**src/rtl/stream_rank_sorter.sv**
```systemverilog
// rtl/stream_rank_sorter.sv - serial frame sorter: load N words, rank one per cycle, emit in order
// Stable ascending/descending compare-count ranking with valid/ready on both sides.
module stream_rank_sorter #(
    parameter int N     = 6,
    parameter int WIDTH = 8
) (
    input  logic                   clk,
    input  logic                   rst_n,
    input  logic                   flush,
    input  logic                   descending,
    input  logic                   in_valid,
    output logic                   in_ready,
    input  logic [WIDTH-1:0]       in_data,
    output logic                   out_valid,
    input  logic                   out_ready,
    output logic [WIDTH-1:0]       out_data,
    output logic [$clog2(N)-1:0]   out_index,
    output logic                   out_last,
    output logic                   busy
);

    localparam int IDXW = $clog2(N);
    localparam logic [IDXW-1:0] CNT_LAST = IDXW'(N - 1);
    localparam logic [IDXW-1:0] CNT_ONE  = IDXW'(1);
    localparam logic [IDXW:0]   SUM_ONE  = (IDXW + 1)'(1);

    typedef enum logic [1:0] {
        S_LOAD,
        S_RANK,
        S_EMIT
    } state_t;

    state_t r_state;
    state_t w_state_next;

    logic [IDXW-1:0]  r_cnt;
    logic             r_mode;
    logic [WIDTH-1:0] r_buf    [N];
    logic [WIDTH-1:0] r_sorted [N];
    logic [IDXW-1:0]  r_sidx   [N];

    logic             r_out_valid;
    logic             r_out_last;
    logic [WIDTH-1:0] r_out_data;
    logic [IDXW-1:0]  r_out_index;

    logic             w_cnt_last;
    logic [IDXW-1:0]  w_cnt_next;
    logic             w_load_fire;
    logic             w_rank_step;
    logic             w_emit_prime;
    logic             w_emit_fire;
    logic [WIDTH-1:0] w_cur;
    logic [IDXW:0]    w_rank_sum;
    logic [IDXW-1:0]  w_rank;

    assign w_cnt_last   = (r_cnt == CNT_LAST);
    assign w_cnt_next   = r_cnt + CNT_ONE;
    assign in_ready     = (r_state == S_LOAD);
    assign busy         = (r_state != S_LOAD);
    assign w_load_fire  = in_ready && in_valid && !flush;
    assign w_rank_step  = (r_state == S_RANK) && !flush;
    assign w_emit_prime = (r_state == S_EMIT) && !r_out_valid && !flush;
    assign w_emit_fire  = (r_state == S_EMIT) && r_out_valid && out_ready && !flush;

    assign out_valid = r_out_valid;
    assign out_last  = r_out_last;
    assign out_data  = r_out_data;
    assign out_index = r_out_index;

    // Strictly-better keys plus earlier equal keys: ties keep arrival order in both modes.
    always_comb begin
        w_cur      = r_buf[r_cnt];
        w_rank_sum = '0;
        for (int j = 0; j < N; j++) begin
            if (r_mode ? (r_buf[j] > w_cur) : (r_buf[j] < w_cur)) begin
                w_rank_sum = w_rank_sum + SUM_ONE;
            end else if ((r_buf[j] == w_cur) && (IDXW'(j) < r_cnt)) begin
                w_rank_sum = w_rank_sum + SUM_ONE;
            end
        end
        w_rank = w_rank_sum[IDXW-1:0];
    end

    always_comb begin
        w_state_next = r_state;
        case (r_state)
            S_LOAD:  if (w_load_fire && w_cnt_last) w_state_next = S_RANK;
            S_RANK:  if (w_cnt_last) w_state_next = S_EMIT;
            S_EMIT:  if (w_emit_fire && r_out_last) w_state_next = S_LOAD;
            default: w_state_next = S_LOAD;
        endcase
        if (flush) begin
            w_state_next = S_LOAD;
        end
    end

    always_ff @(posedge clk or negedge rst_n) begin
        if (!rst_n) begin
            r_state <= S_LOAD;
        end else begin
            r_state <= w_state_next;
        end
    end

    always_ff @(posedge clk or negedge rst_n) begin
        if (!rst_n) begin
            r_cnt       <= '0;
            r_mode      <= 1'b0;
            r_out_valid <= 1'b0;
            r_out_last  <= 1'b0;
            r_out_data  <= '0;
            r_out_index <= '0;
        end else if (flush) begin
            r_cnt       <= '0;
            r_out_valid <= 1'b0;
            r_out_last  <= 1'b0;
        end else begin
            if (w_load_fire) begin
                r_cnt <= w_cnt_last ? '0 : w_cnt_next;
                if (r_cnt == '0) begin
                    r_mode <= descending;
                end
            end
            if (w_rank_step) begin
                r_cnt <= w_cnt_last ? '0 : w_cnt_next;
            end
            // First EMIT cycle only loads the output register from slot 0.
            if (w_emit_prime) begin
                r_out_valid <= 1'b1;
                r_out_data  <= r_sorted[0];
                r_out_index <= r_sidx[0];
                r_out_last  <= 1'b0;
            end
            if (w_emit_fire) begin
                if (r_out_last) begin
                    r_out_valid <= 1'b0;
                    r_out_last  <= 1'b0;
                    r_cnt       <= '0;
                end else begin
                    r_cnt       <= w_cnt_next;
                    r_out_data  <= r_sorted[w_cnt_next];
                    r_out_index <= r_sidx[w_cnt_next];
                    r_out_last  <= (w_cnt_next == CNT_LAST);
                end
            end
        end
    end

    always_ff @(posedge clk) begin
        if (w_load_fire) begin
            r_buf[r_cnt] <= in_data;
        end
        if (w_rank_step) begin
            r_sorted[w_rank] <= w_cur;
            r_sidx[w_rank]   <= r_cnt;
        end
    end

endmodule

```
**config.mk**
```make
export PLATFORM = ihp-sg13g2
export DESIGN_NAME = stream_rank_sorter
export DESIGN_NICKNAME = d
export VERILOG_FILES = /design/src/rtl/stream_rank_sorter.sv
export SDC_FILE = /design/constraint.sdc
export NUM_CORES = 1
export LEC_CHECK = 0
export ABC_AREA = 1
export BUFFER_PORTS_ARGS = -buffer_cell sg13g2_buf_2
export CAP_MARGIN = 10
export CORE_MARGIN = 20
export CORE_UTILIZATION = 40
export CTS_BUF_LIST = sg13g2_buf_8
export DETAILED_ROUTE_END_ITERATION = 8
export GPL_TIMING_DRIVEN = 0
export PLACE_DENSITY = 0.67
export SYNTH_ARGS = -nofsm -noshare
export SYNTH_HDL_FRONTEND = slang
export SYNTH_SLANG_ARGS = --single-unit
```
**constraint.sdc**
```tcl
create_clock -name clk -period 3.7 [get_ports clk]
set_clock_uncertainty 0.2 [all_clocks]
set_input_delay 0.555 -clock clk [delete_from_list [all_inputs] [get_ports clk]]
set_output_delay 0.555 -clock clk [all_outputs]
set_load 0.01 [all_outputs]
```
**ihp-sg13g2_excerpts/config.mk**
```make
# Excerpt of ihp-sg13g2/config.mk
# A value set with ?= is a default, which the design's own settings replace.
export DONT_USE_CELLS += \
sg13g2_lgcp_1 \
sg13g2_sighold \
sg13g2_slgcp_1 \
sg13g2_dfrbp_2
export IO_PLACER_V ?= Metal2
export IO_PLACER_H ?= Metal3
export CORE_MARGIN ?= 17.5
export PLACE_DENSITY ?= 0.65
export MIN_ROUTING_LAYER    ?= Metal2
export MAX_ROUTING_LAYER    ?= Metal5
```
**ihp-sg13g2_excerpts/tech.lef**
```lef
# Excerpt of ihp-sg13g2/lef/sg13g2_tech.lef
LAYER Metal1
  TYPE ROUTING ;
  DIRECTION HORIZONTAL ;
  PITCH 0.42 ;
  WIDTH 0.16 ;
END Metal1
LAYER Metal2
  TYPE ROUTING ;
  DIRECTION VERTICAL ;
  PITCH 0.48 ;
  WIDTH 0.20 ;
END Metal2
LAYER Metal3
  TYPE ROUTING ;
  DIRECTION HORIZONTAL ;
  PITCH 0.42 ;
  WIDTH 0.20 ;
END Metal3
LAYER Metal4
  TYPE ROUTING ;
  DIRECTION VERTICAL ;
  PITCH 0.48 ;
  WIDTH 0.20 ;
END Metal4
LAYER Metal5
  TYPE ROUTING ;
  DIRECTION HORIZONTAL ;
  PITCH 0.42 ;
  WIDTH 0.20 ;
END Metal5
# Excerpt of ihp-sg13g2/lef/sg13g2_stdcell.lef
SITE CoreSite
  CLASS CORE ;
  SIZE 0.48 BY 3.78 ;
END CoreSite
```
**ihp-sg13g2_excerpts/setRC.tcl**
```tcl
# Excerpt of ihp-sg13g2/setRC.tcl
# kohm/um and pF/um, for estimates until the routed wires are extracted.
set_layer_rc -layer Metal2 -resistance 2.53519E-03 -capacitance 1.69121E-04
set_layer_rc -layer Metal3 -resistance 1.54329E-03 -capacitance 1.82832E-04
set_layer_rc -layer Metal4 -resistance 6.31424E-04 -capacitance 1.66454E-04
set_layer_rc -layer Metal5 -resistance 6.84051E-04 -capacitance 8.57431E-05
set_wire_rc -signal -resistance 2.07259E-03 -capacitance 1.73072E-04
set_wire_rc -clock -resistance 2.48603E-03 -capacitance 1.44812E-04
```
**ihp-sg13g2_excerpts/cells.lib**
```liberty
/* Parts of the Liberty data used for synthesis and timing (excerpt, values as in the source).
   Cells: for some kinds of gate, the type with the most total area after synthesis of run 1. It
   also covers part of the worst setup path after layout of run 1. Delay tables are given for some
   arcs of that path, cut to the rows and columns near its slews and loads. Other cells, attributes
   and tables are omitted. */
/* ihp-sg13g2/lib/sg13g2_stdcell_typ_1p20V_25C.lib */
library (sg13g2_stdcell_typ_1p20V_25C) {
  delay_model : table_lookup;
  capacitive_load_unit (1,pf);
  leakage_power_unit : "1pW";
  time_unit : "1ns";
  voltage_unit : "1V";
  nom_temperature : 25;
  nom_voltage : 1.2;
  operating_conditions (sg13g2_stdcell_typ_1p20V_25C) {
    process : 1;
    temperature : 25;
    voltage : 1.2;
  }
  lu_table_template (TIMING_DELAY_7x7ds1) {
    variable_1 : input_net_transition;
    variable_2 : total_output_net_capacitance;
  }
  cell (sg13g2_buf_4) {
    area : 14.5152;
    pin (X) {
      direction : "output";
      function : "A";
      timing () {
        related_pin : "A";
        timing_sense : positive_unate;
        timing_type : combinational;
        cell_fall (TIMING_DELAY_7x7ds1) {
          index_1 ("0.0186, 0.0966, 0.174");
          index_2 ("0.001, 0.0936, 0.156");
          values ( \
            "0.0624446, 0.126646, 0.162059", \
            "0.0998451, 0.165055, 0.200625", \
            "0.124525, 0.191821, 0.227359" \
          );
        }
      }
    }
    pin (A) {
      direction : "input";
      capacitance : 0.00370215;
    }
  }
  cell (sg13g2_buf_8) {
    area : 23.5872;
    cell_leakage_power : 692.69;
    pin (X) {
      direction : "output";
      function : "A";
    }
    pin (A) {
      direction : "input";
      capacitance : 0.00856578;
    }
  }
  cell (sg13g2_dfrbpq_1) {
    area : 48.9888;
    cell_leakage_power : 510.516;
    pin (Q) {
      direction : "output";
      function : "IQ";
      timing () {
        related_pin : "CLK";
        timing_sense : non_unate;
        timing_type : rising_edge;
        cell_fall (TIMING_DELAY_7x7ds1) {
          index_1 ("0.0186, 0.0966");
          index_2 ("0.001, 0.0234, 0.039");
          values ( \
            "0.154285, 0.209118, 0.243731", \
            "0.191894, 0.246853, 0.281603" \
          );
        }
      }
    }
    pin (CLK) {
      direction : "input";
      capacitance : 0.00276968;
    }
    pin (D) {
      direction : "input";
      capacitance : 0.00141962;
    }
    pin (RESET_B) {
      direction : "input";
      capacitance : 0.00508666;
    }
    ff (IQ,IQN) {
      clear : "RESET_B'";
      clocked_on : "CLK";
      next_state : "D";
    }
  }
  cell (sg13g2_nand2_1) {
    area : 7.2576;
    cell_leakage_power : 81.2456;
    pin (Y) {
      direction : "output";
      function : "!(A*B)";
      timing () {
        related_pin : "A";
        timing_sense : negative_unate;
        timing_type : combinational;
        cell_fall (TIMING_DELAY_7x7ds1) {
          index_1 ("0.0186, 0.0966");
          index_2 ("0.001, 0.0234");
          values ( \
            "0.0301493, 0.124142", \
            "0.0529312, 0.165599" \
          );
        }
      }
    }
    pin (A) {
      direction : "input";
      capacitance : 0.00288593;
    }
    pin (B) {
      direction : "input";
      capacitance : 0.00297812;
    }
  }
  cell (sg13g2_nor2_1) {
    area : 7.2576;
    cell_leakage_power : 82.9235;
    pin (Y) {
      direction : "output";
      function : "!(A+B)";
    }
    pin (A) {
      direction : "input";
      capacitance : 0.00304068;
    }
    pin (B) {
      direction : "input";
      capacitance : 0.00291906;
    }
  }
  cell (sg13g2_nor2_2) {
    area : 10.8864;
    pin (Y) {
      direction : "output";
      function : "!(A+B)";
      timing () {
        related_pin : "B";
        timing_sense : negative_unate;
        timing_type : combinational;
        cell_rise (TIMING_DELAY_7x7ds1) {
          index_1 ("0.0186, 0.0966");
          index_2 ("0.001, 0.0234");
          values ( \
            "0.0310609, 0.0993172", \
            "0.0515849, 0.133242" \
          );
        }
      }
    }
    pin (A) {
      direction : "input";
      capacitance : 0.00580332;
    }
    pin (B) {
      direction : "input";
      capacitance : 0.00560432;
    }
  }
  cell (sg13g2_o21ai_1) {
    area : 9.072;
    cell_leakage_power : 126.64;
    pin (Y) {
      direction : "output";
      function : "!((A1+A2)*B1)";
    }
    pin (A1) {
      direction : "input";
      capacitance : 0.00337155;
    }
    pin (A2) {
      direction : "input";
      capacitance : 0.0033406;
    }
    pin (B1) {
      direction : "input";
      capacitance : 0.00320963;
    }
  }
}
```
# Word-level counts from Yosys, hierarchy flattened
# Memory sizes are Yosys's and may differ from the RTL's.
# Cells that the tools add are included.
# totals
reg_bits	19
mem_bits_rw	114
inputBits	14
output_inout_bits	15
elab_cells	120
n_memories	3
# memory_table
name	depth	width	read_ports	rd_ports_with_merged_regs	wr	line_no	text
r_buf	6	8	7	0	1	38	logic [WIDTH-1:0] r_buf [N];
r_sorted	6	8	2	0	1	39	logic [WIDTH-1:0] r_sorted [N];
r_sidx	6	3	2	0	1	40	logic [IDXW-1:0] r_sidx [N];
# classes
n_addsub	6
magnitude_cmp	18
eq_ne	13
muxes	47
n_bitwise	1
n_reduce_logical	25
# ops
operator	n
two-way mux 3 bit	19
== test 8 bit	6
> comparator 8 bit	6
less-than comparator 8 bit	6
two-way mux 8 bit	3
two-way mux 1 bit	20
adder 3 x 1 -> 3 bit, second input constant	6
logical AND 1 bit	16
two-way mux 2 bit	4
== test 3 bit, second input constant	2
less-than comparator 1 x 3 -> 1 bit, first input constant	2
less-than comparator 2 x 3 -> 1 bit, first input constant	2
less-than comparator 3 bit, first input constant	2
inequality test 3 x 2 -> 1 bit, second input constant	2
case mux 2 bit (3 select lines)	1
AND reduction 3 bit	2
nonzero test 4 bit	1
logical NOT 3 bit	1
inequality test 3 bit, second input constant	1
nonzero test 3 bit	1
== test 2 x 1 -> 1 bit, second input constant	1
== test 2 bit, second input constant	1
logical NOT 1 bit	2
logical NOT 2 bit	1
other kinds (2)	2

# Logic depth before layout (Yosys ltp)
# Gate-level depths: netlist of run 1.
# An unclocked memory read counts as a cell.
# depth
ltp_word	20
ltp_mapped	34
mapped_depth_nobuf	31

# Worst setup path after synthesis of run 1
# No wires, ideal clock.
# synth_path
path_type	register -> register
start	register r_cnt[0]
end	memory r_sidx[4][0] (netlist bit)
setup_time_ns	0.119
arrival_ns	2.313
t_required_ns	3.381
setup_slack_ns	1.068
path_stages_with_launch	30
path_buffers	6
period_less_slack_ns	2.632
path_cell_list	dfrbpq_1 > buf_16 > nor2_2 > buf_8 > buf_8 > a21oi_1 > nand2_2 > nand2_2 > buf_4 > xnor2_1 > nor3_2 > nand3_1 > nor2_2 > nor2_1 > nand2_1 > nor2b_2 > or2_1 > buf_4 > nand2_2 > nand2_2 > nand3_1 > inv_2 > a21oi_2 > nor2_2 > nor2_2 > nor2_2 > nand2_2 > buf_8 > nand2_1 > nand2_1
# synth_via
elab_chain_cells	20
word_cells_on_any_way	54
classes_between	add/sub: 5; order compare: 18; eq/ne: 6; mux: 18; reduce/logical: 6; memory: 1
# synth_rtl
item	line_no	text
start, declared	36	logic [IDXW-1:0] r_cnt;
start signal, assigned	120	r_cnt <= w_cnt_last ? '0 : w_cnt_next;
start signal, assigned	126	r_cnt <= w_cnt_last ? '0 : w_cnt_next;
start signal, assigned	141	r_cnt <= w_cnt_next;
branches (longest 20 deep; another with memory read (6 x 8 bit))	--	
end, declared	40	
# Several ways; the timed one is not identified.

# Worst setup path after layout of run 1
# layout_path
start	register r_cnt[1]
end	memory r_sorted[4][5]
# layout_via
elab_chain_cells	20
word_cells_on_any_way	54
classes_between	add/sub: 5; order compare: 18; eq/ne: 6; mux: 18; reduce/logical: 6; memory: 1
# layout_rtl
item	line_no
branches (longest 20 deep; another with memory read (6 x 8 bit))	--
end, declared	39
# Several ways; the timed one is not identified.

# The excerpt's cells in the synthesized netlist of run 1
# synth_cells_by_type
cell	n	total_area_um2
dfrbpq_1	149	7299.3
nand2_1	306	2220.8
o21ai_1	125	1134.0
nor2_1	85	616.9
buf_8	19	448.2
buf_4	14	203.2
nor2_2	15	163.3
other types (26)	421	3865.2
all cells	1134	15950.9

# Worst setup path after layout of run 1, arc by arc
# Loads are pin plus wire capacitance. Wire resistance can move a delay away from a plain table lookup.
# layout_path_start
path_type	register -> register
launch_clock_arrival_ns	0.3049
# layout_arcs
cell	pins	edges	wire_delay_in_ns	input_transition_ns	fanout	output_load_pF	arc_delay_ns	t_out_ns
dfrbpq_1	CLK to Q	rise to fall	0.0000	0.0253	1	0.0093	0.1778	0.4826
buf_8	A to X	fall to fall	0.0001	0.0372	6	0.0564	0.0913	0.5740
inv_8	A to Y	fall to rise	0.0002	0.0357	3	0.0192	0.0266	0.6008
buf_4	A to X	rise to rise	0.0001	0.0201	8	0.0710	0.1276	0.7285
nor2_2	B to Y	rise to fall	0.0021	0.0854	1	0.0103	0.0547	0.7854
buf_8	A to X	fall to fall	0.0001	0.0350	2	0.0287	0.0805	0.8660
buf_8	A to X	fall to fall	0.0002	0.0262	8	0.0655	0.0880	0.9542
buf_8	A to X	fall to fall	0.0027	0.0395	3	0.0260	0.0817	1.0386
buf_4	A to X	fall to fall	0.0002	0.0254	8	0.0553	0.1026	1.1414
a21oi_2	A1 to Y	fall to rise	0.0010	0.0560	1	0.0052	0.0674	1.2098
nand3_1	A to Y	rise to fall	0.0000	0.0597	1	0.0144	0.1423	1.3521
nand2_2	A to Y	fall to rise	0.0003	0.1408	2	0.0244	0.0973	1.4497
[... 10 more ...]	--	--	--	--	--	--	--	--
inv_1	A to Y	fall to rise	0.0001	0.1214	2	0.0074	0.0700	2.5198
nand3_1	C to Y	rise to fall	0.0000	0.0547	3	0.0158	0.1600	2.6797
a21oi_2	A2 to Y	fall to rise	0.0002	0.1510	3	0.0166	0.1405	2.8204
nor2_2	B to Y	rise to fall	0.0001	0.1011	2	0.0128	0.0652	2.8857
nor2_2	B to Y	fall to rise	0.0001	0.0424	3	0.0205	0.1001	2.9859
nor2_2	A to Y	rise to fall	0.0002	0.1017	1	0.0106	0.0686	3.0547
buf_8	A to X	fall to fall	0.0001	0.0420	6	0.0495	0.0906	3.1454
nand2_2	A to Y	fall to rise	0.0020	0.0337	2	0.0141	0.0442	3.1915
buf_8	A to X	rise to rise	0.0001	0.0448	3	0.0203	0.0761	3.2677
buf_4	A to X	rise to rise	0.0001	0.0244	8	0.0501	0.1135	3.3813
nand2_1	A to Y	rise to fall	0.0014	0.0644	1	0.0042	0.0584	3.4411
nand2_1	A to Y	fall to rise	0.0000	0.0430	1	0.0031	0.0359	3.4771
# layout_capture
arrival_ns	3.4771
t_required_ns	3.6905
setup_slack_ns	0.2134

==> reports/metrics.cfg, run 1 <==
[floorplanning]
io_pins=29
start_util_pct=40.74
fp.dieH_um=239.7
rows=52
nWellTaps=0
coreArea_mm2=0.03915
die_w_um=239.7
die-area_mm2=0.05746

[routing]
drcViolationCount=0
drtIter0Drc=539
viasPerCell=5.969
ant_nets=0
route.metal4.wl_mm=3.583
routed-wl-metal3_mm=17.93
metal2_length_mm=18.96
via_count=8547
route.final.wire_length_mm=40.56
wl_per_cell_um=28.32
first_pass_iters=5

[timing]
drv_slew=0
finalSetupTns_ns=0
setup_viol=0
period_needed_ns=3.487
fin_crit_sh_pct=94.23
finalHoldViolCount=0
max_slew.worst_pin.slew_ns=0.3673
slew_headroom_pct=85.35
final.setup.worst_slack_ns=0.2134
drv_fanout=1
max_freq_ghz=0.2868
whs_ns=0.08527

[placement]
place_inst=1357
dpl.hpwl_mm=31.46
place_area_mm2=0.01762
gp_congestion=0.4794
pre_cts_slack_ns=-0.8189
io_buffers=28

[cts]
clock_latency_ns=0.31
htreeDepth=5
cts_root_buffer=buf_8
clockBufferDepth=3
cts_buffers=49
clk_pin_slew_ns=0.03
postCtsHoldBufs=0
tritoncts=built
cts.sinks=149

[critical_path]
worst-endpoint-required_ns=3.69
critPathArrivalTime_ns=3.48
critPathMaxFanout=8
end_kind=flop
reg2reg_slack_ns=0.21
worst_setup_path_start_kind=flop
path_class=reg -> reg
crit_path_top_delay_cell=dfrbpq_1
max_stage_delay_ns=0.18
worst_path_most_repeated_cell=buf_8

[finish]
n_antenna_cell=0
final_cell_area_mm2=0.01932
fillers=2321
nNetsFinal=1437
fin_cells=1432
areaGrowthSynthToFinish_pct=21.11
fin_util_pct=49.34
drive_gt1_share_pct=16.76

[pwr]
ir_drop_mv=7.109
p_leak_nw=1344
p_per_area_mw_per_mm2=387.8
design_power_total_mw=7.492

[logic_synthesis]
synth_seq_area_share_pct=45.76
ys_types=33
yosysWarnings=1
syn_inst=1134
synthesis.area_mm2=0.01595
ys_ff_latch=149
avgSynthCellArea_um2=14.07
ys.flop_type=dfrbpq_1

[outcome]
violations=max-fanout violations
status=finished, violations left

[global_routing]
grt_use_total_pct=9.214
antenna_found_initial=0
grt_start_max_net_pins=17
grt-ovfl-total=0
grt_pass1_vias=8222
grt_pass1_wl_mm=59.49

[min_path]
hold_class=reg -> reg

[flow_run]
cap_violations=0

-- critical path: cells and delay by family, from the launching register on --
family                 cells  cell delay (ns)
AND/OR/NAND/NOR           15             1.28
flip-flops                 1             0.18
AO/OA/AOI/OAI              4             0.46
buffers and inverters     14             1.24
-- Yosys cell counts (all sizes together), types with 6 or more instances --
library cell / n / share of area, %
xnor2: 6 / 0.55
dfrbpq: 149 / 46
nand3: 127 / 7.2
o21ai: 125 / 7.1
nand2: 338 / 16
a21oi: 36 / 2.1
inv: 81 / 3.3
nor2: 100 / 4.9
buf: 64 / 6.0
nor3: 17 / 1.1
a22oi: 34 / 2.3
nor2b: 34 / 2.0
nand2b: 8 / 0.45
-- cells in the final DEF, fill, tap and decap left out --
| cell | n |
|---|---|
| nand2_1 | 301 |
| dfrbpq_1 | 148 |
| tiehi | 130 |
| nand3_1 | 127 |
| o21ai_1 | 125 |
| nor2_1 | 85 |
| inv_1 | 79 |
| buf_8 | 77 |
| buf_1 | 62 |
| buf_2 | 47 |
| nand2_2 | 37 |
| buf_4 | 34 |
| a22oi_1 | 34 |
| a21oi_1 | 31 |
| nor2b_1 | 30 |
| nor2_2 | 15 |
| nor3_1 | 12 |
| nand2b_1 | 8 |
| xnor2_1 | 6 |
| inv_8 | 5 |
| a21oi_2 | 5 |
| nor3_2 | 5 |
| inv_2 | 5 |
| nand3b_1 | 5 |
| nor2b_2 | 4 |
| inv_4 | 3 |
| and2_1 | 3 |
| buf_16 | 2 |
| or2_1 | 2 |
| nand4_1 | 1 |
| nor4_1 | 1 |
| a221oi_1 | 1 |
| a21o_1 | 1 |
| dfrbpq_2 | 1 |
-- per-layer routing --
metal,share of wire [%],global-route usage [%],up-vias
Metal1,-,-,4292
Metal2,47,21.47,3885
Metal3,44,15.12,362
Metal4,8.8,1.025,8
Metal5,0.20,0,-
-- flip-flops by register name, indices dropped and copies added, names as in the netlist, 2 cells and up --
register and flops:
r_sorted 48, r_state 2, r_cnt 3, out_data 8
out_index 3, r_buf 64, r_sidx 18
-- worst paths after layout --
kind | from | depth (start not counted) | end
max | r_cnt[1] | 33 | r_sorted[4][5]
min | r_sorted[5][5] | 2 | r_sorted[5][5]
max reg2reg | r_cnt[1] | 33 | r_sorted[4][5]
min reg2reg | r_sorted[5][5] | 2 | r_sorted[5][5]
max in group asynchronous | rst_n | 3 | out_data[4]
min in group asynchronous | rst_n | 2 | out_index[0]
-- timing repair --
item | in CTS | in global routing
resized for setup | 45 | 45
setup buffers | 8 | 7
pin swaps | 6 | 16
endpoints found under the setup margin | 66 | 66
-- where the power goes --
group	switching (mW)	internal, mW
Combinational	1.77	1.35
Sequential	0.203	2.66
Clock	0.535	0.977
-- cells by family (layout without fill, tap and decap cells) --
logic type | Yosys count | in the layout | synth area share, %
other | 1 | 130 | 0.04550
XOR/XNOR | 6 | 6 | 0.5460
buffers and inverters | 145 | 314 | 9.327
AND/OR/NAND/NOR | 636 | 636 | 32.58
flip-flops | 149 | 149 | 45.76
AO/OA/AOI/OAI | 197 | 197 | 11.74
-- layout make-up --
type	instances	area [um^2]	share of cell area, %
flip-flops and latches	149	7301	37.79
tie cells	130	943.5	4.884
plain buffers	64	974.3	5.043
clock inverters	11	59.88	0.3099
multi-input cells	839	7209	37.31
clock buffers	49	1156	5.982
repair buffers	109	1147	5.935
inverters	81	529.8	2.742
Note: power is estimated with default switching activity, not from simulation.
==> run 2, diff against run 1 <==
--- a/config.mk
+++ b/config.mk
@@ -8,12 +8,14 @@
 export ABC_AREA = 1
 export BUFFER_PORTS_ARGS = -buffer_cell sg13g2_buf_2
 export CAP_MARGIN = 10
+export CELL_PAD_IN_SITES_DETAIL_PLACEMENT = 0
+export CELL_PAD_IN_SITES_GLOBAL_PLACEMENT = 1
 export CORE_MARGIN = 20
 export CORE_UTILIZATION = 40
 export CTS_BUF_LIST = sg13g2_buf_8
 export DETAILED_ROUTE_END_ITERATION = 8
 export GPL_TIMING_DRIVEN = 0
-export PLACE_DENSITY = 0.67
+export PLACE_DENSITY = 0.79
 export SYNTH_ARGS = -nofsm -noshare
 export SYNTH_HDL_FRONTEND = slang
 export SYNTH_SLANG_ARGS = --single-unit
==> run 2 against run 1 <==
  * The flow still finishes with violations (max-fanout violations)
  * Non-clock buffer count up 18
  * Via count fell by 0.20%
  * Total power grew 2.7%
  * Hold slack hardly changed
  * First-iteration DRC count fell by 14%
  * Sequential share of layout area is 0.56 points lower
  * Clock power hardly changed
  * Critical path depth is the same
  * Critical path type unchanged
==> reports/metrics.cfg, run 2 (synthesis results as in run 1) <==
[outcome]
status=finished, violations left
violations=max-fanout violations

[critical_path]
critPathArrivalTime_ns=3.51  ; +0.03 ns
crit_path_top_delay_cell=dfrbpq_2
worst-endpoint-required_ns=3.69  ; about the same
r2r_start=r_cnt[0]
r2r_cells=33  ; unchanged
end_kind=flop
critPathMaxFanout=8  ; unchanged
path_class=reg -> reg
worst_path_most_repeated_cell=nand2_1
max_stage_delay_ns=0.23  ; +0.05 ns
worst_setup_path_start_kind=flop
crit_start=r_cnt[0]

[timing]
drv_slew=0  ; unchanged
setup_viol=0  ; unchanged
slew_headroom_pct=76.18  ; -9.2 points
fin_crit_sh_pct=95.24  ; +1.0 points
whs_ns=0.08502  ; -0.0002528 ns
finalSetupTns_ns=0  ; unchanged
max_slew.worst_pin.slew_ns=0.5974  ; +0.2301 ns
max_freq_ghz=0.2838  ; -1.1%
finalHoldViolCount=0  ; unchanged
final.setup.worst_slack_ns=0.1760  ; -0.03736 ns
drv_fanout=1  ; unchanged
period_needed_ns=3.524  ; +0.03736 ns

[finish]
areaGrowthSynthToFinish_pct=22.94
seqCellArea_mm2=0.007301  ; unchanged
nNetsFinal=1455  ; +1.3%
fillers=2374  ; +2.3%
max_flop_register=r_buf
drive_gt1_share_pct=17.31  ; +0.55 points
final_cell_mix=nand2_1, dfrbpq_1, tiehi
final_common_cell=nand2_1
n_antenna_cell=0  ; unchanged
multi_input_area_mm2=0.007258  ; +0.68%
final_cell_area_mm2=0.01961  ; +1.5%
reg_top3=r_buf (64), r_sorted (48), r_sidx (18)
largest_register_ffs=64  ; unchanged

[pwr]
p_per_area_mw_per_mm2=392.3  ; +1.2%
ir_drop_mv=10.16  ; +43%
p_leak_nw=1320  ; -1.8%
design_power_total_mw=7.695  ; +2.7%

[global_routing]
grt_pass1_vias=8387  ; +2.0%
grtUsagemetal3_pct=15.34  ; +0.21 points
grt_busiest_layer=Metal2
grt_use_total_pct=9.664  ; +0.45 points
antenna_found_initial=0  ; unchanged
metal4_usage_pct=0.4070  ; -0.62 points
grt_start_max_net_pins=17  ; unchanged
grt-ovfl-total=0  ; unchanged
use_metal2_pct=23.86  ; +2.4 points
grt_pass1_wl_mm=61.88  ; +4.0%

[cts]
htreeDepth=5  ; unchanged
clockBufferDepth=3  ; unchanged
cts.sinks=149  ; unchanged
cts_buffers=49  ; unchanged
clock_latency_ns=0.31  ; about the same
cts_root_buffer=buf_8
clk_pin_slew_ns=0.03  ; about the same
tritoncts=built

[floorplanning]
coreArea_mm2=0.03915  ; unchanged
rows=52  ; unchanged
die_w_um=239.7  ; unchanged
nWellTaps=0  ; unchanged
start_util_pct=40.74  ; unchanged
die-area_mm2=0.05746  ; unchanged
io_pins=29  ; unchanged
fp.dieH_um=239.7  ; unchanged

[flow_run]
cap_violations=0  ; unchanged

[routing]
viasPerCell=5.883  ; -1.4%
ant_nets=0  ; unchanged
first_pass_iters=5  ; unchanged
wl_per_cell_um=29.28  ; +3.4%
drcViolationCount=0  ; unchanged
route.final.wire_length_mm=42.46  ; +4.7%
via_count=8530  ; -0.20%
drtIter0Drc=465  ; -14%

[placement]
place_area_mm2=0.01762  ; unchanged
dpl.hpwl_mm=32.48  ; +3.2%
pre_cts_slack_ns=-0.8306  ; -0.01172 ns
io_buffers=28  ; unchanged
gp_congestion=0.4734  ; -1.3%

[min_path]
hold_class=reg -> reg
min_from=r_sorted[5][2]
hold_depth=2  ; unchanged

## run 2: layout make-up
type / count / area share, %
flip-flops and latches: 149 / 37.23
multi-input cells: 839 / 37.01
inverters: 81 / 2.701
clock inverters: 11 / 0.3053
clock buffers: 49 / 5.893
tie cells: 130 / 4.811
repair buffers: 128 / 7.022
plain buffers: 63 / 5.033
## run 2: worst max-delay path, delay by kind of cell, from the launching register on
kind                   cells  cell delay, ns
AO/OA/AOI/OAI              1            0.11
buffers and inverters     11            1.09
flip-flops                 1            0.23
AND/OR/NAND/NOR           21            1.78
## run 2: metal layers
| metal | wire length [um] | vias to the layer above |
|---|---|---|
| Metal1 | - | 4328 |
| Metal3 | 18470 | 259 |
| Metal5 | 0 | - |
| Metal4 | 2226 | 0 |
| Metal2 | 21760 | 3943 |
## run 2: power breakdown
group	switching, mW	total, mW	internal [mW]
Clock	0.547	1.53	0.978
Sequential	0.201	2.86	2.66
Combinational	1.84	3.31	1.47
Total	2.59	7.69	5.11
## run 2: worst paths after layout
path,to,slack (ns)
worst min register to register,r_sorted[5][2],0.09
min in group asynchronous,r_state[1],0.24
worst min-delay path,r_sorted[5][2],0.09
worst max register to register,r_sorted[3][0],0.18
max in group asynchronous,out_data[3],2.21
worst max-delay path,r_sorted[3][0],0.18
## run 2: stage by stage
step | instances | util, %
finish | 1450 | 50.09
floorplan | 1263 | -
global placement | 1291 | 43.78
detailed placement | 1357 | 45.00
CTS | 1428 | 48.93
global route | 1450 | 50.09
## run 2: what timing repair did
| item | 4_1_cts | 5_1_grt |
|---|---|---|
| pin swaps | 10 | 36 |
| hold buffers | 0 | 0 |
| setup buffers | 11 | 24 |
| endpoints found under the setup margin | 66 | 65 |
| resized for setup | 60 | 50 |
==> run 3, diff against run 2 <==
--- a/config.mk
+++ b/config.mk
@@ -8,14 +8,14 @@
 export ABC_AREA = 1
 export BUFFER_PORTS_ARGS = -buffer_cell sg13g2_buf_2
 export CAP_MARGIN = 10
-export CELL_PAD_IN_SITES_DETAIL_PLACEMENT = 0
-export CELL_PAD_IN_SITES_GLOBAL_PLACEMENT = 1
+export CELL_PAD_IN_SITES_DETAIL_PLACEMENT = 1
+export CELL_PAD_IN_SITES_GLOBAL_PLACEMENT = 2
 export CORE_MARGIN = 20
 export CORE_UTILIZATION = 40
 export CTS_BUF_LIST = sg13g2_buf_8
 export DETAILED_ROUTE_END_ITERATION = 8
 export GPL_TIMING_DRIVEN = 0
-export PLACE_DENSITY = 0.79
+export PLACE_DENSITY = 0.91
 export SYNTH_ARGS = -nofsm -noshare
 export SYNTH_HDL_FRONTEND = slang
 export SYNTH_SLANG_ARGS = --single-unit
==> run 3 against run 2 <==
  * The flow still finishes with violations (max-fanout violations)
  * Utilization rose by 2.0 points
  * Clock power barely moved
  * Count of clock-buffer cells in the layout did not move
  * Sequential cell count did not move
  * Wire length rose by 15%
  * Combinational power rose by 26%
  * First-iteration DRC count rose by 44%
  * Sequential share of layout area fell by 1.4 points
  * Cell area rose by 4.0%
  * Total power rose by 11%
  * Sequential power barely moved
  * Non-clock buffer count rose by 34
  * Critical endpoint is now r_sorted[2][5]
  * Largest power group unchanged
==> reports/metrics.cfg, run 3 (synthesis results as in run 1) <==
[timing]
finalHoldViolCount=0  ; unchanged
period_needed_ns=3.583  ; +0.05859 ns
max_freq_ghz=0.2791  ; -1.6%
drv_slew=0  ; unchanged
max_slew.worst_pin.slew_ns=0.4628  ; -0.1346 ns
slew_headroom_pct=81.54  ; +5.4 points
fin_crit_sh_pct=96.83  ; +1.6 points
setup_viol=0  ; unchanged
final.setup.worst_slack_ns=0.1174  ; -0.05859 ns
drv_fanout=1  ; unchanged
rsz0062_at_grt=yes

[finish]
largest_register_ffs=64  ; unchanged
max_flop_register=r_buf
drive_gt1_share_pct=18.53  ; +1.2 points
reg_top3=r_buf (64), r_sorted (48), r_sidx (18)
areaGrowthSynthToFinish_pct=27.83
final_common_cell=nand2_1
nNetsFinal=1489  ; +2.3%
fillers=2751  ; +16%
final_cell_mix=nand2_1, dfrbpq_1, tiehi
n_antenna_cell=0  ; unchanged

[placement]
gp_congestion=0.4681  ; -1.1%
pre_cts_slack_ns=-1.151  ; -0.3209 ns
io_buffers=28  ; unchanged
dpl.hpwl_mm=36.50  ; +12%

[routing]
via_count=9119  ; +6.9%
drtIter0Drc=669  ; +44%
ant_nets=0  ; unchanged
metal2_length_mm=25.71  ; +18%
route.metal4.wl_mm=3.044  ; +37%
viasPerCell=6.145  ; +4.5%
drcViolationCount=0  ; unchanged
route.final.wire_length_mm=48.86  ; +15%
wl_per_cell_um=32.92  ; +12%
routed-wl-metal3_mm=20.07  ; +8.6%
first_pass_iters=5  ; unchanged
top_layer=Metal5

[global_routing]
grt_start_max_net_pins=17  ; unchanged
grt-ovfl-total=0  ; unchanged
grt_use_total_pct=10.92  ; +1.3 points
grt_pass1_wl_mm=69.54  ; +12%
antenna_found_initial=0  ; unchanged
grt_pass1_vias=8818  ; +5.1%

[cts]
clockBufferDepth=3  ; unchanged
cts_buffers=49  ; unchanged
clk_pin_slew_ns=0.03  ; about the same
postCtsHoldBufs=0  ; unchanged
clock_latency_ns=0.31  ; about the same
cts_root_buffer=buf_8
cts.sinks=149  ; unchanged
htreeDepth=5  ; unchanged
tritoncts=built

[critical_path]
path_class=reg -> reg
critPathArrivalTime_ns=3.57  ; +0.06 ns
worst_setup_path_start_kind=flop
crit_path_top_delay_cell=dfrbpq_2
end_kind=flop
worst_path_most_repeated_cell=nand2_2
worst-endpoint-required_ns=3.68  ; about the same
critPathMaxFanout=8  ; unchanged
max_stage_delay_ns=0.18  ; -0.05 ns

[floorplanning]
coreArea_mm2=0.03915  ; unchanged
die_w_um=239.7  ; unchanged
die-area_mm2=0.05746  ; unchanged
fp.dieH_um=239.7  ; unchanged
io_pins=29  ; unchanged
start_util_pct=40.74  ; unchanged
rows=52  ; unchanged
nWellTaps=0  ; unchanged

[min_path]
hold_class=reg -> reg

[pwr]
design_power_total_mw=8.559  ; +11%
p_per_area_mw_per_mm2=419.7  ; +7.0%
p_leak_nw=1157  ; -12%
ir_drop_mv=13.04  ; +28%

[outcome]
violations=max-fanout violations
status=finished, violations left

[flow_run]
cap_violations=0  ; unchanged

run 3: changes by cell type in the layout (fill, tap and decap cells not counted), moves of 2 or more:
cell	previous run	this run
nor3_2	7	10
buf_1	80	111
a21oi_1	30	28
buf_8	86	83
buf_16	3	17
nand2_2	43	53
nor2b_2	4	8
buf_4	24	18
nor3_1	10	7
buf_2	47	45
nor2b_1	30	26
a21oi_2	6	8
nand2_1	295	285
run 3: layout make-up:
class / count / area [um^2] / share of cell area (%)
buffer: 61 / 1014 / 4.974
clock buffer: 49 / 1156 / 5.668
clock inverter: 11 / 59.88 / 0.2936
inverter: 81 / 537.1 / 2.634
multi-input combinational: 839 / 7345 / 36.02
sequential: 149 / 7303 / 35.81
tie: 130 / 943.5 / 4.627
timing repair buffer: 164 / 2034 / 9.974
run 3: timing repair:
action                                  in CTS  in global routing
endpoints found under the setup margin      66                 66
pin swaps                                   16                 39
cloned                                       0                  0
gates resized for setup                     79                 86
setup buffers                               12                 58
hold endpoints to repair                     0                  0
run 3: where the power goes:
part | internal, mW | switching [mW]
clock | 0.978 | 0.545
combinational | 2.04 | 2.13
sequential | 2.66 | 0.203
total | 5.68 | 2.87
run 3: worst paths after layout:
kind / start / endpoint / slack [ns] / cells after the start
min in group asynchronous: rst_n / r_mode / 0.53 / 2
worst max-delay path: r_cnt[1] / r_sorted[2][5] / 0.12 / 39
max in group asynchronous: rst_n / out_data[6] / 2.41 / 3
worst max register to register: r_cnt[1] / r_sorted[2][5] / 0.12 / 39
worst min register to register: r_buf[7][7] / r_buf[7][7] / 0.09 / 2
worst min-delay path: r_buf[7][7] / r_buf[7][7] / 0.09 / 2
run 3: per-stage QoR:
step	std cells	hold WS, ns	setup TNS, ns	area, um^2	utilization, %
floorplan	1263	0.06466	0	16890	-
global placement	1291	0.07496	0	17140	43.78
detailed placement	1357	0.08071	-69.83	17620	45.00
CTS	1429	0.08724	0	19260	49.19
global route	1484	0.1018	-3.484	20390	52.08
finish	1484	0.08777	0	20390	52.08
run 3: metal layers:
layer   track usage [%]  up-vias
Metal2            28.25     4376
Metal4           0.5050        4
Metal5                0        -
Metal1                -     4405
Metal3            16.30      334
run 3: worst max-delay path, delay by kind of cell, from the launching register on:
family,cells,cell delay (ns)
buffers and inverters,15,1.28
flip-flops,1,0.18
AND/OR/NAND/NOR,23,1.63
AO/OA/AOI/OAI,1,0.13
